## src/rtl/sinc3_pkg.sv

```systemverilog
// Shared types and constants for the sinc3 decimation filter controller.
package sinc3_pkg;

  typedef enum logic [1:0] {
    ST_IDLE,
    ST_RST,
    ST_SETTLE,
    ST_RUN
  } state_t;

  localparam logic [1:0] MODE4 = 2'b00;
  localparam logic [1:0] MODE2 = 2'b01;
  localparam logic [1:0] MODE1 = 2'b10;
  localparam logic [1:0] MODE3 = 2'b11;

  localparam int DECIM_SHORT = 256;
  localparam int DECIM_LONG  = 4096;

  localparam int WORD_W = 16;

  // Word period in mclk1 cycles selected by the upper mode bit.
  function automatic int decim_len(input logic [1:0] mode);
    return mode[1] ? DECIM_LONG : DECIM_SHORT;
  endfunction

endpackage

```

## src/rtl/sinc3_word_fifo.sv

```systemverilog
// Two-entry word FIFO; head register drives the consumer directly.
module sinc3_word_fifo
  import sinc3_pkg::*;
(
  input  logic              mclk1,
  input  logic              reset,
  input  logic              flush,
  input  logic              push,
  input  logic              pop,
  input  logic [WORD_W-1:0] wdata,
  output logic [WORD_W-1:0] rdata,
  output logic              full,
  output logic              empty
);

  logic [WORD_W-1:0] head_q;
  logic [WORD_W-1:0] tail_q;
  logic [1:0]        count_q;
  logic              do_push;
  logic              do_pop;

  // A push into a full buffer still lands when the head leaves in the same cycle.
  assign do_pop  = pop & (count_q != 2'd0);
  assign do_push = push & ((count_q != 2'd2) | do_pop);

  always_ff @(posedge mclk1) begin
    if (reset) begin
      head_q  <= '0;
      tail_q  <= '0;
      count_q <= 2'd0;
    end else if (flush) begin
      count_q <= 2'd0;
    end else begin
      case ({do_push, do_pop})
        2'b10: begin
          if (count_q == 2'd0) head_q <= wdata;
          else                 tail_q <= wdata;
          count_q <= count_q + 2'd1;
        end
        2'b01: begin
          head_q  <= tail_q;
          count_q <= count_q - 2'd1;
        end
        2'b11: begin
          if (count_q == 2'd1) begin
            head_q <= wdata;
          end else begin
            head_q <= tail_q;
            tail_q <= wdata;
          end
        end
        default: ;
      endcase
    end
  end

  assign rdata = head_q;
  assign full  = (count_q == 2'd2);
  assign empty = (count_q == 2'd0);

endmodule

```

## src/rtl/sinc3_ctrl.sv

```systemverilog
// Sequencer for the sinc3 filter: mode setup, reset hold, settling discard and
// delivery of conversion words through a small valid/ready buffer.
module sinc3_ctrl
  import sinc3_pkg::*;
#(
  parameter int SETTLE_WORDS = 3,
  parameter int RST_CYCLES   = 4
) (
  input  logic              mclk1,
  input  logic              reset,
  input  logic              start,
  input  logic              stop,
  input  logic [1:0]        mode_req,
  output logic [1:0]        filt_mode,
  output logic              filt_reset,
  input  logic              filt_word_clk,
  input  logic [WORD_W-1:0] filt_data,
  output logic [WORD_W-1:0] out_data,
  output logic              out_valid,
  input  logic              out_ready,
  output logic              busy,
  output logic              overrun,
  output logic [15:0]       word_cnt
);

  localparam logic [7:0] RST_LAST    = 8'(RST_CYCLES - 1);
  localparam logic [7:0] SETTLE_LAST = 8'(SETTLE_WORDS - 1);

  state_t     state_q;
  state_t     state_d;
  logic [7:0] rst_cnt_q;
  logic [7:0] settle_cnt_q;
  logic       wclk_q;
  logic       cap_q;
  logic       word_edge;
  logic       start_ok;
  logic       push;
  logic       push_ok;
  logic       fifo_full;
  logic       fifo_empty;

  assign start_ok  = start & ~stop & (state_q == ST_IDLE);
  assign word_edge = filt_word_clk & ~wclk_q & ~filt_reset;
  assign push      = cap_q & (state_q == ST_RUN) & ~stop;
  assign push_ok   = push & (~fifo_full | (out_ready & ~fifo_empty));

  always_comb begin
    state_d = state_q;
    case (state_q)
      ST_IDLE:   if (start_ok) state_d = ST_RST;
      ST_RST:    if (rst_cnt_q == RST_LAST) state_d = ST_SETTLE;
      ST_SETTLE: if (cap_q && settle_cnt_q == SETTLE_LAST) state_d = ST_RUN;
      ST_RUN:    state_d = ST_RUN;
      default:   state_d = ST_IDLE;
    endcase
    if (stop) state_d = ST_IDLE;
  end

  always_ff @(posedge mclk1) begin
    if (reset) begin
      state_q      <= ST_IDLE;
      filt_reset   <= 1'b1;
      filt_mode    <= MODE4;
      rst_cnt_q    <= '0;
      settle_cnt_q <= '0;
    end else begin
      state_q    <= state_d;
      filt_reset <= (state_d == ST_IDLE) || (state_d == ST_RST);
      if (start_ok) filt_mode <= mode_req;
      rst_cnt_q <= (state_q == ST_RST) ? rst_cnt_q + 8'd1 : 8'd0;
      if (start_ok)                              settle_cnt_q <= '0;
      else if (state_q == ST_SETTLE && cap_q)    settle_cnt_q <= settle_cnt_q + 8'd1;
    end
  end

  // The capture strobe lags the word clock edge by a cycle so filt_data has settled.
  always_ff @(posedge mclk1) begin
    if (reset) begin
      wclk_q <= 1'b0;
      cap_q  <= 1'b0;
    end else begin
      wclk_q <= filt_word_clk;
      cap_q  <= word_edge;
    end
  end

  always_ff @(posedge mclk1) begin
    if (reset) begin
      overrun  <= 1'b0;
      word_cnt <= '0;
    end else if (start_ok) begin
      overrun  <= 1'b0;
      word_cnt <= '0;
    end else begin
      if (push && !push_ok) overrun <= 1'b1;
      if (push_ok && word_cnt != 16'hFFFF) word_cnt <= word_cnt + 16'd1;
    end
  end

  sinc3_word_fifo u_fifo (
    .mclk1 (mclk1),
    .reset (reset),
    .flush (start_ok | stop),
    .push  (push),
    .pop   (out_ready),
    .wdata (filt_data),
    .rdata (out_data),
    .full  (fifo_full),
    .empty (fifo_empty)
  );

  assign out_valid = ~fifo_empty;
  assign busy      = (state_q != ST_IDLE);

endmodule
```

## config.mk

```make
export PLATFORM = asap7
export DESIGN_NAME = sinc3_ctrl
export DESIGN_NICKNAME = d
export VERILOG_FILES = /design/src/rtl/sinc3_pkg.sv /design/src/rtl/sinc3_word_fifo.sv /design/src/rtl/sinc3_ctrl.sv
export SDC_FILE = /design/constraint.sdc
export NUM_CORES = 1
export LEC_CHECK = 0
export ABC_AREA = 1
export BUFFER_PORTS_ARGS = -buffer_cell BUFx2_ASAP7_75t_R
export CORE_UTILIZATION = 40
export CORNER = TC
export CTS_CLUSTER_DIAMETER = 15
export DETAILED_ROUTE_END_ITERATION = 10
export PLACE_DENSITY = 0.62
export SYNTH_ARGS = -nofsm -noshare
export SYNTH_HDL_FRONTEND = slang
export SYNTH_HIERARCHICAL = 1
export SYNTH_MINIMUM_KEEP_SIZE = 0
export SYNTH_SLANG_ARGS = --single-unit
```

## constraint.sdc

```tcl
# times in ps, capacitances in fF
create_clock -name mclk1 -period 450 [get_ports mclk1]
set_input_delay 90 -clock mclk1 [delete_from_list [all_inputs] [get_ports mclk1]]
set_output_delay 90 -clock mclk1 [all_outputs]
set_load 0.5 [all_outputs]
```

==> results.json <==
{
  "status": "completed",
  "worst_pin_slew_ps": 136,
  "layout-drive-gt1-share": 0.248,
  "yosysWarnings": 33,
  "cts_setup_buffers": 0,
  "ctsResizeCount": 0,
  "grt_max_degree": 35,
  "grt_setup_unrepaired": "no",
  "drt_iter0_drc": 67,
  "p_sw_mw": 0.0817,
  "wirelength_mm": 1.18,
  "final.setup.tns_ps": 0,
  "critPathMaxFanout": 17,
  "synth.avg_cell_area_um2": 0.125,
  "rows": 47,
  "grtUsageTotal": 0.0672,
  "wire_per_inst_um": 1.69,
  "firstDrtPassIters": 3,
  "crit_type": "flop to flop",
  "clkTransAtPathRegs_ps": 23,
  "num_vias": 4436,
  "r2r_slack_ps": 86,
  "peakVddDrop_mv": 1.42,
  "drv_cap": 0,
  "pin_count": 62,
  "skew_ps": 3.94,
  "drv_slew": 0,
  "final_net_count": 620,
  "leakage_nw": 68.0,
  "synth_seq_cells": 74,
  "place_area_um2": 72.8,
  "power.share.clock": 0.392,
  "cts-buffers-inserted": 9,
  "wl_m4_um": 74,
  "design.die.area_um2": 225,
  "ys.flop_type": "DFFHQNx1",
  "finalHoldViolations": 0,
  "final_cell_mix": "INVx1 (82), DFFHQNx1 (74), AOI21x1 (64)",
  "fp.dieH_um": 15.0,
  "clk_latency_ps": 64,
  "drt-m2-wl_um": 500,
  "postRouteAntennaNets": 0,
  "fillCellCount": 885,
  "m3_length_um": 549,
  "htree_levels": 3,
  "setup_viol": 0,
  "pwr-share-seq": 0.549,
  "final_common_cell": "INVx1",
  "grt_pass1_vias": 4372,
  "clock.fmax_ghz": 2.74,
  "power_frac_comb": 0.059,
  "syn2layout_area_growth_pct": 10.3,
  "netlist_area_um2": 67.7,
  "cts_tree": "done",
  "dp_hpwl_um": 873,
  "grt-ovfl-total": 0,
  "syn_inst": 541,
  "syn-num-nets": 565,
  "swShare": 0.231,
  "pwr_density_cell_nw_per_um2": 4740,
  "p_int_mw": 0.273,
  "worstSetupEndpointType": "flop",
  "whs_ps": 45.5,
  "grt_pass1_wl_mm": 1.99,
  "crit_arrival_ps": 421,
  "crit_required_ps": 507,
  "fin_crit_ps": 364,
  "fin_area_um2": 74.7,
  "gp_congestion": 0.543,
  "finalCritPeriodShare": 0.810,
  "insertedDiodeCount": 0,
  "synthArstFlopShare": 0,
  "drc": 0,
  "startpoint_type": "flop",
  "max_slew_margin": 0.574,
  "clockBufferDepth": 2,
  "viasPerCell": 6.38,
  "initial_core_util": 0.412,
  "cts-root-buf": "BUFx4",
  "portBuffers": 61,
  "clkSinkCount": 74,
  "hold_path.class": "primary input to flop",
  "ctsHoldBuffers": 0,
  "core_area_um2": 164,
  "yosysUniqueCellTypes": 33,
  "ys_seq_area_frac": 0.319,
  "fp.dieW_um": 15.0
}
layout make-up:
class,count,area [um^2],share of cell area
Clock buffer,16,1.82,0.0244
Multi-Input combinational cell,350,39.1,0.524
Tap cell,94,2.74,0.0367
Inverter,95,4.49,0.0601
Timing Repair Buffer,66,4.88,0.0654
Sequential cell,74,21.6,0.289
layer usage:
| metal | vias to the layer above | track usage | part of all wire |
|---|---|---|---|
| M7 | - | 0 | 0 |
| M6 | 0 | 0 | 0 |
| M5 | 0 | 0.0286 | 0.043 |
| M4 | 43 | 0.0211 | 0.063 |
| M3 | 156 | 0.128 | 0.47 |
| M2 | 2378 | 0.151 | 0.43 |
| M1 | 1859 | - | - |
through the flow:
step	setup WS (ps)	instances	util	power [mW]
2_1_floorplan	131	541	-	0.216
3_3_place_gp	92.9	679	0.443	0.224
3_5_place_dp	87.3	679	0.443	0.224
4_1_cts	90.5	695	0.454	0.357
5_1_grt	72.9	695	0.454	0.364
6_report	85.6	695	0.454	0.354
critical path, cell delays in order (launching register included):
cell      delay (ps)
DFFHQNx1         106
NOR2x2            65
NAND3x2           85
INVx4             50
OAI21x1           25
AOI21x1           15
sequential cells by signal (all words and copies together) (netlist names):
name,cells
cap_q,1
settle_cnt_q,8
u_fifo/tail_q,16
state_q,2
wclk_q,1
word_cnt,16
rst_cnt_q,8
u_fifo/count_q,2
filt_mode,2
filt_reset,1
overrun,1
u_fifo/rdata,16
logic make-up (layout without fill, tap and decap cells):
logic type	after synthesis	in the layout	share of synthesized area
and+or+nand+nor	175	175	0.278
AOI/OAI and AO/OA	169	169	0.286
buffers and inverters	117	177	0.103
DFF	74	74	0.319
xor gates and xnor gates	6	6	0.0142
cells in the mapped netlist, types with 9 or more instances:
library cell	count	share of area
INVx1	82	0.053
DFFHQNx1	74	0.32
AOI21x1	64	0.11
OAI21x1	53	0.091
NAND2x1	52	0.067
NOR2x1	38	0.049
AO21x1	25	0.032
NAND3x1	22	0.052
AND3x1	16	0.021
AOI22x1	16	0.034
AND2x2	14	0.018
NOR2x2	14	0.030
BUFx2	9	0.0097
OA21x2	9	0.014
path summary, 6_finish.rpt:
| check | depth (start not counted) | endpoint | startpoint |
|---|---|---|---|
| hold / removal | 2 | wclk_q | filt_word_clk |
| setup / recovery | 5 | u_fifo/tail_q[13] | u_fifo/count_q[0] |
| setup reg to reg | 5 | u_fifo/tail_q[13] | u_fifo/count_q[0] |
| hold reg to reg | 1 | cap_q | wclk_q |
power groups by stage:
stage          clock network (mW)  registers [mW]  logic, mW
3_3_place_gp                    0           0.203     0.0210
3_5_place_dp                    0           0.203     0.0212
5_1_grt                     0.147           0.194     0.0222
6_report                    0.139           0.194     0.0210
2_1_floorplan                   0           0.203     0.0128
4_1_cts                     0.141           0.194     0.0212
Power figures use the tool's default switching activity.
